<file path="config.mk">
export PLATFORM = ihp-sg13g2
export DESIGN_NAME = spi_bank_sched_flat
export DESIGN_NICKNAME = d
export VERILOG_FILES = /design/src/rtl/spi_bank_sched_if.sv /design/src/rtl/spi_bank_sched.sv /design/src/flat_wrapper.sv
export SDC_FILE = /design/constraint.sdc
export NUM_CORES = 1
export LEC_CHECK = 0
export ABC_CLOCK_PERIOD_IN_PS = 1000
export BUFFER_PORTS_ARGS = -buffer_cell sg13g2_buf_2
export CAP_MARGIN = 0
export CORE_AREA = 18 18 81 84
export DETAILED_ROUTE_END_ITERATION = 10
export DIE_AREA = 0 0 99 102
export GPL_ROUTABILITY_DRIVEN = 0
export GPL_TIMING_DRIVEN = 0
export MAX_ROUTING_LAYER = Metal4
export PLACE_DENSITY = 0.76
export SLEW_MARGIN = 20
export SYNTH_ARGS = -nofsm -noshare
export SYNTH_HDL_FRONTEND = slang
export SYNTH_SLANG_ARGS = --single-unit
</file>
<file path="constraint.sdc">
create_clock -name clk -period 1 [get_ports clk]
set_input_delay 0.2 -clock clk [delete_from_list [all_inputs] [get_ports clk]]
set_output_delay 0.2 -clock clk [all_outputs]
set_load 0.1 [all_outputs]
</file>
<file path="src/rtl/spi_bank_sched_if.sv">
// Handshake bundle between the NITTA/SPI glue and the bank scheduler.
// The scheduler attaches through the slave modport; the environment uses master.
interface spi_bank_sched_if #(
    parameter int CNT_W = 3
);
    logic             signal_cycle;
    logic             signal_wr;
    logic             cs;
    logic             spi_ready;
    logic             bank_nitta;
    logic [1:0]       buf_clr;
    logic [CNT_W-1:0] nitta_wr_cnt;
    logic [CNT_W-1:0] spi_word_cnt;
    logic             flag_start;
    logic             flag_stop;
    logic [7:0]       swap_cnt;
    logic             err_ovf;
    logic             err_late;

    modport master (
        output signal_cycle, signal_wr, cs, spi_ready,
        input  bank_nitta, buf_clr, nitta_wr_cnt, spi_word_cnt,
               flag_start, flag_stop, swap_cnt, err_ovf, err_late
    );

    modport slave (
        input  signal_cycle, signal_wr, cs, spi_ready,
        output bank_nitta, buf_clr, nitta_wr_cnt, spi_word_cnt,
               flag_start, flag_stop, swap_cnt, err_ovf, err_late
    );
endinterface

</file>
<file path="src/rtl/spi_bank_sched.sv">
// Ping-pong bank scheduler: NITTA owns one bank pair and SPI the other.
// Banks swap once both a computation cycle and an SPI frame have completed.
module spi_bank_sched #(
    parameter int BUF_SIZE = 6,
    parameter int CNT_W    = 3
) (
    input  logic               clk,
    input  logic               rst,
    spi_bank_sched_if.slave    bus
);
    typedef enum logic [2:0] {
        IDLE      = 3'd0,
        XFER      = 3'd1,
        WAIT_CYC  = 3'd2,
        WAIT_XFER = 3'd3,
        SWAP      = 3'd4
    } state_t;

    localparam logic [CNT_W-1:0] FULL_CNT = CNT_W'(BUF_SIZE);
    localparam logic [CNT_W-1:0] ONE_CNT  = CNT_W'(1);
    localparam logic [CNT_W-1:0] ZERO_CNT = CNT_W'(0);

    state_t           state_r;
    state_t           state_next_s;
    logic             cs_d_r;
    logic             armed_r;
    logic             fall_s;
    logic             rise_s;
    logic             late_set_s;
    logic             wr_ovf_s;
    logic             spi_ovf_s;
    logic             bank_nitta_r;
    logic [1:0]       buf_clr_r;
    logic [CNT_W-1:0] nitta_wr_cnt_r;
    logic [CNT_W-1:0] spi_word_cnt_r;
    logic             flag_start_r;
    logic             flag_stop_r;
    logic [7:0]       swap_cnt_r;
    logic             err_ovf_r;
    logic             err_late_r;

    // Edges only count once cs has been seen high after reset, so a frame
    // already in flight at reset release is ignored until it ends.
    assign fall_s    = armed_r & cs_d_r & ~bus.cs;
    assign rise_s    = armed_r & ~cs_d_r & bus.cs;
    assign wr_ovf_s  = bus.signal_wr & (state_r != SWAP) & (nitta_wr_cnt_r == FULL_CNT);
    assign spi_ovf_s = bus.spi_ready & ~bus.cs & ~fall_s & (spi_word_cnt_r == FULL_CNT);

    // Delayed chip select and edge-arming register.
    always_ff @(posedge clk or negedge rst) begin
        if (!rst) begin
            cs_d_r  <= 1'b1;
            armed_r <= 1'b0;
        end else begin
            cs_d_r  <= bus.cs;
            armed_r <= armed_r | bus.cs;
        end
    end

    // Next-state decode and deadline-miss detection.
    always_comb begin
        state_next_s = state_r;
        late_set_s   = 1'b0;
        case (state_r)
            IDLE: begin
                if (bus.signal_cycle) begin
                    state_next_s = WAIT_XFER;
                end else if (fall_s) begin
                    state_next_s = XFER;
                end else begin
                    state_next_s = IDLE;
                end
            end
            XFER: begin
                if (rise_s && bus.signal_cycle) begin
                    state_next_s = SWAP;
                end else if (rise_s) begin
                    state_next_s = WAIT_CYC;
                end else if (bus.signal_cycle) begin
                    state_next_s = WAIT_XFER;
                end else begin
                    state_next_s = XFER;
                end
            end
            WAIT_CYC: begin
                if (bus.signal_cycle) begin
                    state_next_s = SWAP;
                end else if (fall_s) begin
                    late_set_s   = 1'b1;
                    state_next_s = WAIT_CYC;
                end else begin
                    state_next_s = WAIT_CYC;
                end
            end
            WAIT_XFER: begin
                late_set_s = bus.signal_cycle;
                if (rise_s) begin
                    state_next_s = SWAP;
                end else begin
                    state_next_s = WAIT_XFER;
                end
            end
            SWAP: begin
                if (!bus.cs) begin
                    state_next_s = XFER;
                end else begin
                    state_next_s = IDLE;
                end
            end
            default: begin
                state_next_s = IDLE;
            end
        endcase
    end

    // State register.
    always_ff @(posedge clk or negedge rst) begin
        if (!rst) begin
            state_r <= IDLE;
        end else begin
            state_r <= state_next_s;
        end
    end

    // One-cycle transaction flags and the pointer-reset pulse, which is
    // high exactly while the FSM sits in SWAP.
    always_ff @(posedge clk or negedge rst) begin
        if (!rst) begin
            flag_start_r <= 1'b0;
            flag_stop_r  <= 1'b0;
            buf_clr_r    <= 2'b00;
        end else begin
            flag_start_r <= fall_s;
            flag_stop_r  <= rise_s;
            buf_clr_r    <= (state_next_s == SWAP) ? 2'b11 : 2'b00;
        end
    end

    // Bank ownership and swap counter advance at the end of SWAP.
    always_ff @(posedge clk or negedge rst) begin
        if (!rst) begin
            bank_nitta_r <= 1'b0;
            swap_cnt_r   <= 8'd0;
        end else if (state_r == SWAP) begin
            bank_nitta_r <= ~bank_nitta_r;
            swap_cnt_r   <= swap_cnt_r + 8'd1;
        end else begin
            bank_nitta_r <= bank_nitta_r;
            swap_cnt_r   <= swap_cnt_r;
        end
    end

    // NITTA write counter; a write in SWAP lands in the freshly owned bank.
    always_ff @(posedge clk or negedge rst) begin
        if (!rst) begin
            nitta_wr_cnt_r <= ZERO_CNT;
        end else if (state_r == SWAP) begin
            nitta_wr_cnt_r <= bus.signal_wr ? ONE_CNT : ZERO_CNT;
        end else if (bus.signal_wr && (nitta_wr_cnt_r != FULL_CNT)) begin
            nitta_wr_cnt_r <= nitta_wr_cnt_r + ONE_CNT;
        end else begin
            nitta_wr_cnt_r <= nitta_wr_cnt_r;
        end
    end

    // SPI word counter for the current frame.
    always_ff @(posedge clk or negedge rst) begin
        if (!rst) begin
            spi_word_cnt_r <= ZERO_CNT;
        end else if (fall_s) begin
            spi_word_cnt_r <= ZERO_CNT;
        end else if (bus.spi_ready && !bus.cs && (spi_word_cnt_r != FULL_CNT)) begin
            spi_word_cnt_r <= spi_word_cnt_r + ONE_CNT;
        end else begin
            spi_word_cnt_r <= spi_word_cnt_r;
        end
    end

    // Sticky error flags, cleared only by reset.
    always_ff @(posedge clk or negedge rst) begin
        if (!rst) begin
            err_ovf_r  <= 1'b0;
            err_late_r <= 1'b0;
        end else begin
            err_ovf_r  <= err_ovf_r | wr_ovf_s | spi_ovf_s;
            err_late_r <= err_late_r | late_set_s;
        end
    end

    assign bus.bank_nitta   = bank_nitta_r;
    assign bus.buf_clr      = buf_clr_r;
    assign bus.nitta_wr_cnt = nitta_wr_cnt_r;
    assign bus.spi_word_cnt = spi_word_cnt_r;
    assign bus.flag_start   = flag_start_r;
    assign bus.flag_stop    = flag_stop_r;
    assign bus.swap_cnt     = swap_cnt_r;
    assign bus.err_ovf      = err_ovf_r;
    assign bus.err_late     = err_late_r;

endmodule

</file>
<file path="src/flat_wrapper.sv">
// flat-port wrapper written by rule: the top's interface ports become plain ports
module spi_bank_sched_flat 
#(
    parameter int BUF_SIZE = 6,
    parameter int CNT_W    = 3
)
  (clk, rst, bus_signal_cycle, bus_signal_wr, bus_cs, bus_spi_ready, bus_bank_nitta, bus_buf_clr, bus_nitta_wr_cnt, bus_spi_word_cnt, bus_flag_start, bus_flag_stop, bus_swap_cnt, bus_err_ovf, bus_err_late);
  spi_bank_sched_if #(.CNT_W(CNT_W)) bus_i ();
  input  logic clk;
  input  logic rst;
  input wire logic [$bits(bus_i.signal_cycle)-1:0] bus_signal_cycle;
  input wire logic [$bits(bus_i.signal_wr)-1:0] bus_signal_wr;
  input wire logic [$bits(bus_i.cs)-1:0] bus_cs;
  input wire logic [$bits(bus_i.spi_ready)-1:0] bus_spi_ready;
  output wire logic [$bits(bus_i.bank_nitta)-1:0] bus_bank_nitta;
  output wire logic [$bits(bus_i.buf_clr)-1:0] bus_buf_clr;
  output wire logic [$bits(bus_i.nitta_wr_cnt)-1:0] bus_nitta_wr_cnt;
  output wire logic [$bits(bus_i.spi_word_cnt)-1:0] bus_spi_word_cnt;
  output wire logic [$bits(bus_i.flag_start)-1:0] bus_flag_start;
  output wire logic [$bits(bus_i.flag_stop)-1:0] bus_flag_stop;
  output wire logic [$bits(bus_i.swap_cnt)-1:0] bus_swap_cnt;
  output wire logic [$bits(bus_i.err_ovf)-1:0] bus_err_ovf;
  output wire logic [$bits(bus_i.err_late)-1:0] bus_err_late;
  assign bus_i.signal_cycle = bus_signal_cycle;
  assign bus_i.signal_wr = bus_signal_wr;
  assign bus_i.cs = bus_cs;
  assign bus_i.spi_ready = bus_spi_ready;
  assign bus_bank_nitta = bus_i.bank_nitta;
  assign bus_buf_clr = bus_i.buf_clr;
  assign bus_nitta_wr_cnt = bus_i.nitta_wr_cnt;
  assign bus_spi_word_cnt = bus_i.spi_word_cnt;
  assign bus_flag_start = bus_i.flag_start;
  assign bus_flag_stop = bus_i.flag_stop;
  assign bus_swap_cnt = bus_i.swap_cnt;
  assign bus_err_ovf = bus_i.err_ovf;
  assign bus_err_late = bus_i.err_late;
  spi_bank_sched #(.BUF_SIZE(BUF_SIZE), .CNT_W(CNT_W)) u_core (.clk(clk), .rst(rst), .bus(bus_i));
endmodule
</file>
# Word-level counts from Yosys, hierarchy flattened
# Index checks and enable logic that the tools add are counted.
# word_totals
regBits	26
input_bits	6
output_inout_bits	21
word_cells	68
# op_classes
n_addsub	3
n_eq_ne	10
muxes	18
bitwise_logic	17
reduce_logical	8
# ops
op	n
3-bit two-way mux	9
3-bit case mux with 5 select lines	1
3-bit equality test (second input constant)	4
1-bit AND	9
3-bit != test (second input constant)	3
8-bit by 1-bit adder with 8-bit output (second input constant)	1
3-bit by 1-bit adder with 3-bit output (second input constant)	2
3-bit by 2-bit equality test with 1-bit output (second input constant)	2
1-bit two-way mux	5
1-bit logical AND	4
2-bit two-way mux	2
1-bit inverter	4
1-bit bitwise OR	4
2-bit nonzero test	2
3-bit by 1-bit equality test with 1-bit output (second input constant)	1
3-bit zero test	1
1-bit case mux with 2 select lines	1
1-bit zero test	1

# Logic depth before layout (Yosys ltp)
# Gate-level depths: netlist of the first run.
# logic_depth
ltp_word	8
depth_mapped	5
ltp_nobuf	4

# Worst setup path before layout of the first run
# OpenSTA, ideal clock, no wires.
# synth_timing
path_type	register to register
from	register u_core.swap_cnt_r[2], in the netlist u_core.bus.swap_cnt[2]
to	register u_core.swap_cnt_r[7], in the netlist u_core.bus.swap_cnt[7]
setup_ns	0.137
t_arrival_ns	1.075
required_ns	0.863
setup_slack_ns	-0.212
stages_incl_launch_ff	5
n_path_buf	0
synth_period_minus_slack_ns	1.212
cell_sequence	dfrbpq_1 > and4_1 > and3_2 > nand3_1 > xnor2_1
# synth_via
elab_chain_cells	1
# synth_rtl
item	line_no	source
start: declaration	spi_bank_sched.sv:38	logic [7:0] swap_cnt_r;
start signal: assignment	spi_bank_sched.sv:146	swap_cnt_r <= swap_cnt_r + 8'd1;
start signal: assignment	spi_bank_sched.sv:149	swap_cnt_r <= swap_cnt_r;
8-bit by 1-bit adder with 8-bit output	spi_bank_sched.sv:146	
# No other way between the ends.
# A chain may end at the register's enable or synchronous reset.

# Final worst setup path of the first run
# layout_timing
from	register u_core.state_r[2]
to	register u_core.swap_cnt_r[7], in the netlist u_core.bus.swap_cnt[7]
# layout_via
elab_chain_cells	1
# layout_rtl
item	line_no	source
start: declaration	spi_bank_sched.sv:23	state_t state_r;
start signal: assignment	spi_bank_sched.sv:121	state_r <= state_next_s;
3-bit equality test	spi_bank_sched.sv:144	end else if (state_r == SWAP) begin
# No other way between the ends.

==> results of run 1 <==
[area by class of cell]
class	instances	share of cell area [%]
multi-input cells	69	31.0
clock buffers	8	2.94
repair buffers	31	12.0
inverters	2	0.477
flip-flops and latches	24	51.9
plain buffers	3	1.67
[routing by layer]
| metal | GRT usage (%) | share of wire (%) | vias up |
|---|---|---|---|
| Metal1 | - | - | 424 |
| Metal2 | 13.1 | 58 | 345 |
| Metal3 | 6.76 | 39 | 14 |
| Metal4 | 0 | 2.3 | 0 |
| Metal5 | - | 0 | - |
[state kept, by name (all words and copies together), names as in the netlist]
register / count
u_core.bus.nitta_wr_cnt: 3
u_core.bus.err_ovf: 1
u_core.bus.swap_cnt: 8
u_core.state_r: 3
u_core.bus.err_late: 1
u_core.bus.flag_stop: 1
u_core.armed_r: 1
u_core.cs_d_r: 1
u_core.bus.spi_word_cnt: 3
u_core.bus.flag_start: 1
u_core.bus.bank_nitta: 1
[worst max path at each step]
stage	start	endpoint	slack (ns)	cells past startpoint
4_1_cts	u_core.state_r[2]$_DFF_PN0_	u_core.bus.swap_cnt[7]$_DFFE_PN0P_	0.05	5
2_1_floorplan	u_core.bus.swap_cnt[3]$_DFFE_PN0P_	u_core.bus.swap_cnt[7]$_DFFE_PN0P_	-0.01	4
3_3_place_gp	u_core.state_r[2]$_DFF_PN0_	u_core.bus.swap_cnt[7]$_DFFE_PN0P_	0.09	4
3_5_place_dp	rst	u_core.bus.swap_cnt[7]$_DFFE_PN0P_	-0.04	4
6_report	u_core.state_r[2]$_DFF_PN0_	u_core.bus.swap_cnt[7]$_DFFE_PN0P_	0.06	5
5_1_grt	u_core.state_r[0]$_DFF_PN0_	u_core.bus.swap_cnt[4]$_DFFE_PN0P_	0.006	5
[metrics by stage]
step | area (sq um) | hold WS (ns) | worst slack [ns] | total power [mW] | TNS, ns
6_report | 2280 | 0.176 | 0.0582 | 3.42 | 0
5_1_grt | 2280 | 0.163 | 0.00577 | 3.57 | 0
4_1_cts | 2280 | 0.161 | 0.0507 | 3.45 | 0
3_5_place_dp | 2210 | 0.273 | -0.0416 | 3.12 | -0.330
3_3_place_gp | 2180 | 0.269 | 0.0946 | 3.08 | 0
2_1_floorplan | 1940 | 0.269 | -0.0123 | 2.83 | -0.0123
[power by group]
group | total, mW | switching, mW | internal [mW]
clock | 0.330 | 0.197 | 0.134
combinational | 1.30 | 0.973 | 0.329
sequential | 1.79 | 0.166 | 1.62
[kinds of logic (layout without fill, tap and decap cells)]
| logic type | Yosys count | in the layout | share of synthesized area [%] |
|---|---|---|---|
| and+or+nand+nor | 46 | 46 | 21.9 |
| AOI/OAI and AO/OA | 10 | 10 | 4.98 |
| xor gates and xnor gates | 13 | 13 | 9.77 |
| buffers and inverters | 5 | 44 | 2.54 |
| DFF | 24 | 24 | 60.8 |
[placed cells by master (no fill, tap or decap)]
master	Yosys	routed
sg13g2_and4_2	1	1
sg13g2_nor2_2	1	1
sg13g2_xnor2_1	8	8
sg13g2_a221oi_1	1	1
sg13g2_nand4_1	3	3
sg13g2_o21ai_1	6	6
sg13g2_nor2b_2	1	1
sg13g2_nand2b_1	4	4
sg13g2_and4_1	1	1
sg13g2_nand3b_1	1	1
sg13g2_inv_1	2	2
sg13g2_buf_1	2	9
sg13g2_and3_2	1	1
sg13g2_nor2b_1	4	4
sg13g2_nor3_1	3	3
sg13g2_and2_2	2	2
sg13g2_a21oi_1	3	3
sg13g2_nor4_1	1	1
sg13g2_xor2_1	5	5
sg13g2_buf_8	1	1
sg13g2_dfrbpq_2	0	5
sg13g2_buf_2	0	32
sg13g2_nor2_1	6	6
sg13g2_nand3_1	5	5
sg13g2_dfrbpq_1	24	19
sg13g2_nand2_1	11	11
sg13g2_or2_1	1	1
==> impl_metrics.toml, run 1 <==
[critical_path]
crit_path_max_fanout = 8
cpMaxStageDelayCell = "sg13g2_dfrbpq_1"
regToRegStartpoint = "u_core.state_r[2]$_DFF_PN0_"
cp_top_family = "simple AND/OR/NAND/NOR gates"
worstSetupPathType = "flop to flop"
r2r.worst_path.cells = 5
crit_path_start_kind = "flop"
crit_path_max_incr_delay_ns = 0.21
rrSetupSlack_ns = 0.06
reg2reg_to = "u_core.bus.swap_cnt[7]$_DFFE_PN0P_"
crit_arrival_ns = 1.03
cell_chain_critical_path = "buf_2 -> and4_1 -> and3_2 -> nand3_1 -> xnor2_1"
cp_num_buf_inv = 1
cp_data_required_time_ns = 1.09
end_kind = "flop"

[timing]
worst_clock_skew_ns = 0.0100
timing.final.max_slew_violations = 0
finalCritPeriodShare_pct = 94.2
final-setup-viol-count = 0
fanout_violations = 0
unrepaired_setup_endpoints_after_global_routing = "no"
post-route-min-period_ns = 0.942
clock.fmax_mhz = 1060
timing.max_slew.rel_slack_pct = 91.1
tightestPinTransition_ns = 0.223
final_hold_viol_count = 0

[route]
detail_route.vias_per_cell = 5.72
post_detailed_route_drc_marker_count = 0
routedLengthmetal2_um = 1840
route.metal3.wl_um = 1240
metal4_length_um = 73
drt_pre_antenna_iters = 4
drt_iter0_markers = 40
remaining_antenna_violation_count = 0
detailroute.via_count = 783
drt_wl_total_um = 3160
detail_route.wl_per_cell_um = 23.0

[global_routing]
grt_max_degree = 9
globalRoute.totalOverflow = 0
number_of_global_route_vias_before_repair = 837
antenna_found_initial = 0
grt_pass1_wl_um = 5250
groute.usage.overall_pct = 6.62

[synthesis]
postSynthNetCount = 104
synth_cell_types = 25
mappedNetlistArea_sq_um = 1930
area_fraction_of_the_dominant_cell_type_after_synthesis_pct = 60.8
synth_common_cells = "24 x sg13g2_dfrbpq_1, 11 x sg13g2_nand2_1, 8 x sg13g2_xnor2_1"
library_cell_occupying_the_most_area_in_the_post_synthesis_netlist = "sg13g2_dfrbpq_1"
post_synthesis_sequential_element_count = 24
synth.yosys.warnings = 1
synth_area_leaders = "sg13g2_dfrbpq_1 61%, sg13g2_xnor2_1 6.0%, sg13g2_nand2_1 4.1%, sg13g2_xor2_1 3.8%, sg13g2_o21ai_1 2.8%"
synthesis.instances = 98
synth.most_common_cell = "sg13g2_dfrbpq_1"
synth_ff_type = "sg13g2_dfrbpq_1"
synth_seq_area_share_pct = 60.8
synthesis.area_per_instance_sq_um = 19.7

[job]
drv_cap = 0

[worst_hold_path]
min_path_type = "primary input to flop"
hold-path-cell-count = 2
hold_path_end = "u_core.bus.nitta_wr_cnt[0]$_DFFE_PN0P_"
min_from = "bus_signal_wr"

[die]
core_area_sq_um = 4010
io_pins = 27
floorplan.rows = 17
start_util_pct = 48.2
die_area_sq_um = 10100
taps = 0
floorplan.die.width_um = 99
die_y_um = 102

[finish]
filler_cell_count_in_the_final_layout = 218
area.growth.synth_to_final_pct = 18.1
antenna_cells = 0
design.final.nets = 142
multi_input_area_sq_um = 708
final_util_pct = 56.9
stdcell_count = 137
area.sequential_sq_um = 1180
share_of_layout_cells_above_drive_strength_1_pct = 32.1

[placed_design]
placed_instances = 129
post-dp-hpwl_um = 2440
port_buffers = 26

[clock_tree]
clockRootBuffer = "sg13g2_buf_2"
num_cts_buffers = 5
number_of_levels_in_the_clock_h_tree = 2
cts.path.max_buffers = 2
cts_resized = 1
tritoncts_clock_tree = "done"
cts.clk_slew.worst_paths_ns = 0.07
cts_hold_buf = 0
tritoncts_num_sinks = 24
clk_latency_ns = 0.20
post-cts-setup-buffers = 0

[power_and_ir_drop]
p_leak_nw = 120
max-vdd-ir-drop_uv = 7520
power_per_cell_area_nw_per_um2 = 1500

[run_status]
outcome = "complete, no violations"
(Power assumes the default switching activity.)
==> inputs of run 2 (changes only) <==
- CORE_AREA: 18 18 81 84 -> 17 17 80 83
- DIE_AREA: 0 0 99 102 -> 0 0 97 100
==> run 2 against run 1 <==
Net effect:
- cell count unchanged
- largest power group unchanged
- sequential share of layout area decreased by 0.73 points
- die area decreased by 3.9%
==> impl_metrics.toml, run 2 (synthesis results as in run 1) <==
[clock_tree]
tritoncts_num_sinks = 24
clockRootBuffer = "sg13g2_buf_2"
cts.path.max_buffers = 2
number_of_levels_in_the_clock_h_tree = 2
post-cts-setup-buffers = 0
cts_hold_buf = 0
num_cts_buffers = 5
clk_latency_ns = 0.20
cts.clk_slew.worst_paths_ns = 0.07
tritoncts_clock_tree = "done"

[die]
core_area_sq_um = 3770
die_area_sq_um = 9700
die_y_um = 100
floorplan.die.width_um = 97
taps = 0
start_util_pct = 51.2
floorplan.rows = 16
io_pins = 27

[timing]
holdWs_ns = 0.161
fanout_violations = 0
final-setup-viol-count = 0
unrepaired_setup_endpoints_after_global_routing = "no"
worst_clock_skew_ns = 0.00780
timing.final.max_slew_violations = 0
fin_tns_setup_ns = 0
tightestPinTransition_ns = 0.223
finalCritPeriodShare_pct = 91.0
clock.fmax_mhz = 1100
post-route-min-period_ns = 0.910
timing.max_slew.rel_slack_pct = 91.1
final_hold_viol_count = 0

[power_and_ir_drop]
totalPowerFinal_mw = 3.47
p_leak_nw = 102
power_per_cell_area_nw_per_um2 = 1500
max-vdd-ir-drop_uv = 11700

[route]
drt_wl_total_um = 3000
route.metal3.wl_um = 1280
routedLengthmetal2_um = 1710
detail_route.wl_per_cell_um = 21.9
remaining_antenna_violation_count = 0
metal4_length_um = 14
detailroute.via_count = 756
drt_pre_antenna_iters = 4
drt_iter0_markers = 34
post_detailed_route_drc_marker_count = 0
detail_route.vias_per_cell = 5.52

[finish]
area.growth.synth_to_final_pct = 20.0
flip_flop_count_of_the_largest_register_after_layout = 8
most-common-layout-cells = "29 x sg13g2_buf_2, 18 x sg13g2_dfrbpq_1, 11 x sg13g2_nand2_1, 9 x sg13g2_buf_1, 8 x sg13g2_xnor2_1"
layout_commonest_cell = "sg13g2_buf_2"
antenna_cells = 0
final_util_pct = 61.4
share_of_layout_cells_above_drive_strength_1_pct = 32.8
design.final.nets = 142

[critical_path]
crit_path_max_fanout = 8
worstSetupPathType = "flop to output port"
end_kind = "output port"
crit_arrival_ns = 0.71
crit_path_start_kind = "flop"
cp_data_required_time_ns = 0.80

[run_status]
outcome = "complete, no violations"

[global_routing]
groute.usage.overall_pct = 6.89
globalRoute.totalOverflow = 0
grt_util_metal2_pct = 13.2
grt_max_degree = 9
grt_pass1_wl_um = 4780
grt_util_metal3_pct = 7.33
top_usage_layer = "Metal2"
number_of_global_route_vias_before_repair = 780
antenna_found_initial = 0
grt_use_metal4_pct = 0

[placed_design]
post-dp-hpwl_um = 2320
port_buffers = 26

[worst_hold_path]
min_path_type = "primary input to flop"

[job]
drv_cap = 0
## run 2: changes by cell type in the layout (fill, tap and decap cells not counted)
cell | before | now
sg13g2_dfrbpq_1 | 19 | 18
sg13g2_buf_8 | 1 | 3
sg13g2_buf_2 | 32 | 29
sg13g2_dfrbpq_2 | 5 | 6
sg13g2_buf_4 | 0 | 1
## run 2: per-stage QoR
step | worst slack, ns | instance area, sq um | std cells
2_1_floorplan | -0.0123 | 1940 | 98
3_3_place_gp | 0.0894 | 2180 | 124
3_5_place_dp | 0.0479 | 2210 | 129
4_1_cts | 0.0120 | 2290 | 137
5_1_grt | 0.0193 | 2320 | 137
6_report | 0.0897 | 2320 | 137
## run 2: path summary, 6_finish.rpt
| path | start | slack [ns] | endpoint | depth (start not counted) |
|---|---|---|---|---|
| max in group asynchronous | rst | 0.43 | u_core.state_r[1]$_DFF_PN0_ | 3 |
| worst min-delay path | bus_signal_wr | 0.16 | u_core.bus.nitta_wr_cnt[0]$_DFFE_PN0P_ | 2 |
| worst max register to register | u_core.state_r[0]$_DFF_PN0_ | 0.10 | u_core.bus.swap_cnt[4]$_DFFE_PN0P_ | 5 |
| min in group asynchronous | rst | 0.28 | u_core.state_r[2]$_DFF_PN0_ | 2 |
| worst max-delay path | u_core.state_r[2]$_DFF_PN0_ | 0.09 | bus_buf_clr[1] | 3 |
| worst min register to register | u_core.bus.bank_nitta$_DFFE_PN0P_ | 0.29 | u_core.bus.bank_nitta$_DFFE_PN0P_ | 1 |
## run 2: routing by layer
metal,part of all wire (%),vias to the layer above
Metal3,43,5
Metal2,57,326
Metal5,0,-
Metal1,-,425
Metal4,0.47,0
## run 2: timing repair
| action | in CTS | in global routing |
|---|---|---|
| hold endpoints to repair | 0 | 0 |
| gates resized for setup | 3 | 4 |
| cloned | 0 | 0 |
| endpoints found under the setup margin | 2 | 2 |
## run 2: power breakdown
part / internal [mW] / switching (mW)
sequential: 1.63 / 0.161
clock: 0.133 / 0.191
combinational: 0.381 / 0.978
total: 2.14 / 1.33
## run 2: area by class of cell
type,instances,area [sq um]
Sequential cell,24,1190
Clock buffer,8,67.1
Multi-Input combinational cell,69,708
Fill cell,208,1460
Inverter,2,10.9
Timing Repair Buffer,31,308
Buffer,3,38.1
## run 2: critical path: stages (launching register included)
cell and delay [ns]:
sg13g2_dfrbpq_2 0.21, sg13g2_buf_4 0.11, sg13g2_buf_1 0.09, sg13g2_buf_8 0.11
==> inputs of run 3 (changes only) <==
- ABC_AREA: unset -> 1
- ABC_CLOCK_PERIOD_IN_PS: 1000 -> 1100
- PLACE_DENSITY: 0.76 -> 0.77
- clock period: 1 -> 1.1 ns (I/O delays scaled with it)
==> run 3 against run 2 <==
Net effect:
- setup slack improved by 0.030 ns
- wire length rose by 8.9%
- register-to-register slack improved by 0.02 ns
==> impl_metrics.toml, run 3 <==
[clock_tree]
tritoncts_clock_tree = "done"
cts_hold_buf = 0
tritoncts_num_sinks = 24
cts.clk_slew.worst_paths_ns = 0.07
clk_latency_ns = 0.20
num_cts_buffers = 5
number_of_levels_in_the_clock_h_tree = 2
cts.path.max_buffers = 2
clockRootBuffer = "sg13g2_buf_2"

[global_routing]
groute.usage.overall_pct = 7.44
globalRoute.totalOverflow = 0
number_of_global_route_vias_before_repair = 906
antenna_found_initial = 0
grt_pass1_wl_um = 5510
grt_max_degree = 9

[critical_path]
crit_path_start_kind = "flop"
crit_path_max_fanout = 8
worstSetupPathType = "flop to flop"
end_kind = "flop"
crit_arrival_ns = 1.06
cp_data_required_time_ns = 1.18

[timing]
final_hold_viol_count = 0
timing.max_slew.rel_slack_pct = 90.5
fin_tns_setup_ns = 0
post-route-min-period_ns = 0.980
holdWs_ns = 0.195
timing.final.max_slew_violations = 0
clock.fmax_mhz = 1020
fanout_violations = 0
worst_clock_skew_ns = 0.0117
final-setup-viol-count = 0
final.setup.worst_slack_ns = 0.120
finalCritPeriodShare_pct = 89.1
tightestPinTransition_ns = 0.238
unrepaired_setup_endpoints_after_global_routing = "no"

[die]
io_pins = 27
start_util_pct = 51.9
die_area_sq_um = 9700
core_area_sq_um = 3770
floorplan.rows = 16
floorplan.die.width_um = 97
taps = 0
die_y_um = 100

[route]
drt_pre_antenna_iters = 4
detail_route.wl_per_cell_um = 21.3
detailroute.via_count = 841
detail_route.vias_per_cell = 5.50
drt_wl_total_um = 3270
post_detailed_route_drc_marker_count = 0
remaining_antenna_violation_count = 0
drt_iter0_markers = 36

[synthesis]
synth_area_leaders = "sg13g2_dfrbpq_1 60%, sg13g2_inv_1 5.0%, sg13g2_xnor2_1 4.4%, sg13g2_nand2_1 4.1%, sg13g2_nand3_1 3.7%"
synth.most_common_cell = "sg13g2_dfrbpq_1"
synth_ff_type = "sg13g2_dfrbpq_1"
library_cell_occupying_the_most_area_in_the_post_synthesis_netlist = "sg13g2_dfrbpq_1"
area_fraction_of_the_dominant_cell_type_after_synthesis_pct = 60.0
post_synthesis_sequential_element_count = 24
synth.yosys.warnings = 1
mappedNetlistArea_sq_um = 1960
synth_seq_area_share_pct = 60.0
synth_common_cells = "24 x sg13g2_dfrbpq_1, 18 x sg13g2_inv_1, 11 x sg13g2_nand2_1"
postSynthNetCount = 117
synthesis.area_per_instance_sq_um = 17.7
synthesis.instances = 111
synth_cell_types = 20

[finish]
share_of_layout_cells_above_drive_strength_1_pct = 26.1
most-common-layout-cells = "32 x sg13g2_buf_2, 21 x sg13g2_dfrbpq_1, 18 x sg13g2_inv_1, 12 x sg13g2_buf_1, 11 x sg13g2_nand2_1"
flip_flop_count_of_the_largest_register_after_layout = 8
filler_cell_count_in_the_final_layout = 205
design.final.nets = 158
layout_commonest_cell = "sg13g2_buf_2"
antenna_cells = 0
area.growth.synth_to_final_pct = 18.8

[placed_design]
post-dp-hpwl_um = 2570
port_buffers = 26
dp_worst_setup_slack_ns = 0.0402

[run_status]
outcome = "complete, no violations"

[power_and_ir_drop]
clockPowerShare_pct = 9.8
totalPowerFinal_mw = 3.10
power_per_cell_area_nw_per_um2 = 1330
power.internal_mw = 1.86
power.combinational.fraction_pct = 38.5
sequentialPowerShare_pct = 51.7
switching_share_pct = 39.9
max-vdd-ir-drop_uv = 13000
p_leak_nw = 101
p_sw_mw = 1.24

[job]
drv_cap = 0

[worst_hold_path]
min_path_type = "primary input to flop"
==> run 3: cell types whose count changed in the layout (fill, tap and decap cells not counted), sizes merged, moves of 3 or more <==
| cell | delta |
|---|---|
| nand3 | +3 |
| nand2b | -4 |
| nor3 | +3 |
| xor2 | -3 |
| a21oi | +3 |
| inv | +17 |
| buf | +3 |
==> run 3: path summary, 6_finish.rpt <==
path                                               startpoint                                     end  slack (ns)  cells after the start
max                               u_core.state_r[2]$_DFF_PN0_      u_core.bus.swap_cnt[2]$_DFFE_PN0P_        0.12                      6
min                                                    bus_cs                 u_core.cs_d_r$_DFF_PN1_        0.19                      2
max reg2reg                       u_core.state_r[2]$_DFF_PN0_      u_core.bus.swap_cnt[2]$_DFFE_PN0P_        0.12                      6
min reg2reg                u_core.bus.swap_cnt[7]$_DFFE_PN0P_      u_core.bus.swap_cnt[7]$_DFFE_PN0P_        0.29                      1
max in group asynchronous                                 rst      u_core.bus.swap_cnt[7]$_DFFE_PN0P_        0.45                      3
min in group asynchronous                                 rst  u_core.bus.spi_word_cnt[2]$_DFFE_PN0P_        0.33                      2
==> run 3: metal layers <==
| layer | vias to the layer above | part of all wire, % | global-route usage [%] | routed length [um] |
|---|---|---|---|---|
| Metal3 | 16 | 44 | 8.17 | 1430 |
| Metal4 | 0 | 2.2 | 0 | 71 |
| Metal5 | - | 0 | - | 0 |
| Metal1 | 459 | - | - | - |
| Metal2 | 366 | 54 | 13.9 | 1760 |
==> run 3: cell families after synthesis <==
kind of cell | Yosys count | synth area share, %
simple gates | 42 | 19.3
flops | 24 | 60.0
buf+inv | 22 | 7.50
compound gates | 15 | 7.31
xor+xnor | 8 | 5.93
==> run 3: through the flow <==
| stage | utilization (%) | area, sq um | cells |
|---|---|---|---|
| 3_3_place_gp | 58.3 | 2200 | 137 |
| 5_1_grt | 61.7 | 2330 | 153 |
| 2_1_floorplan | - | 1960 | 111 |
| 4_1_cts | 61.0 | 2300 | 150 |
| 3_5_place_dp | 59.2 | 2240 | 142 |
| 6_report | 61.7 | 2330 | 153 |
==> run 3: power by group through the flow <==
| stage | clock network, mW | logic (mW) | registers (mW) |
|---|---|---|---|
| final | 0.305 | 1.19 | 1.60 |
| after global routing | 0.345 | 1.26 | 1.63 |
| after CTS | 0.314 | 1.19 | 1.60 |
| after detailed placement | 0 | 1.19 | 1.62 |
| after global placement | 0 | 1.16 | 1.61 |
| after floorplan | 0 | 0.379 | 2.18 |
==> run 3: final cells by class <==
type	instances	area [sq um]	area share, %
sequential	24	1180	50.7
multi-input combinational	65	637	27.4
timing repair buffer	34	296	12.7
inverter	19	109	4.68
clock buffer	8	67.1	2.88
buffer	3	38.1	1.64
==> run 3: what timing repair did <==
item / CTS / global route
setup buffers: 0 / 3
endpoints found under the setup margin: 0 / 6
endpoints found under the hold margin: 0 / 0
gates resized for setup: 0 / 2
==> run 3: critical path: stages, from the launching register on <==
cell	delay, ns
sg13g2_dfrbpq_2	0.22
sg13g2_inv_4	0.03
sg13g2_nor3_2	0.16
sg13g2_buf_8	0.12
sg13g2_buf_2	0.12
sg13g2_nand2_1	0.09
sg13g2_xnor2_1	0.11
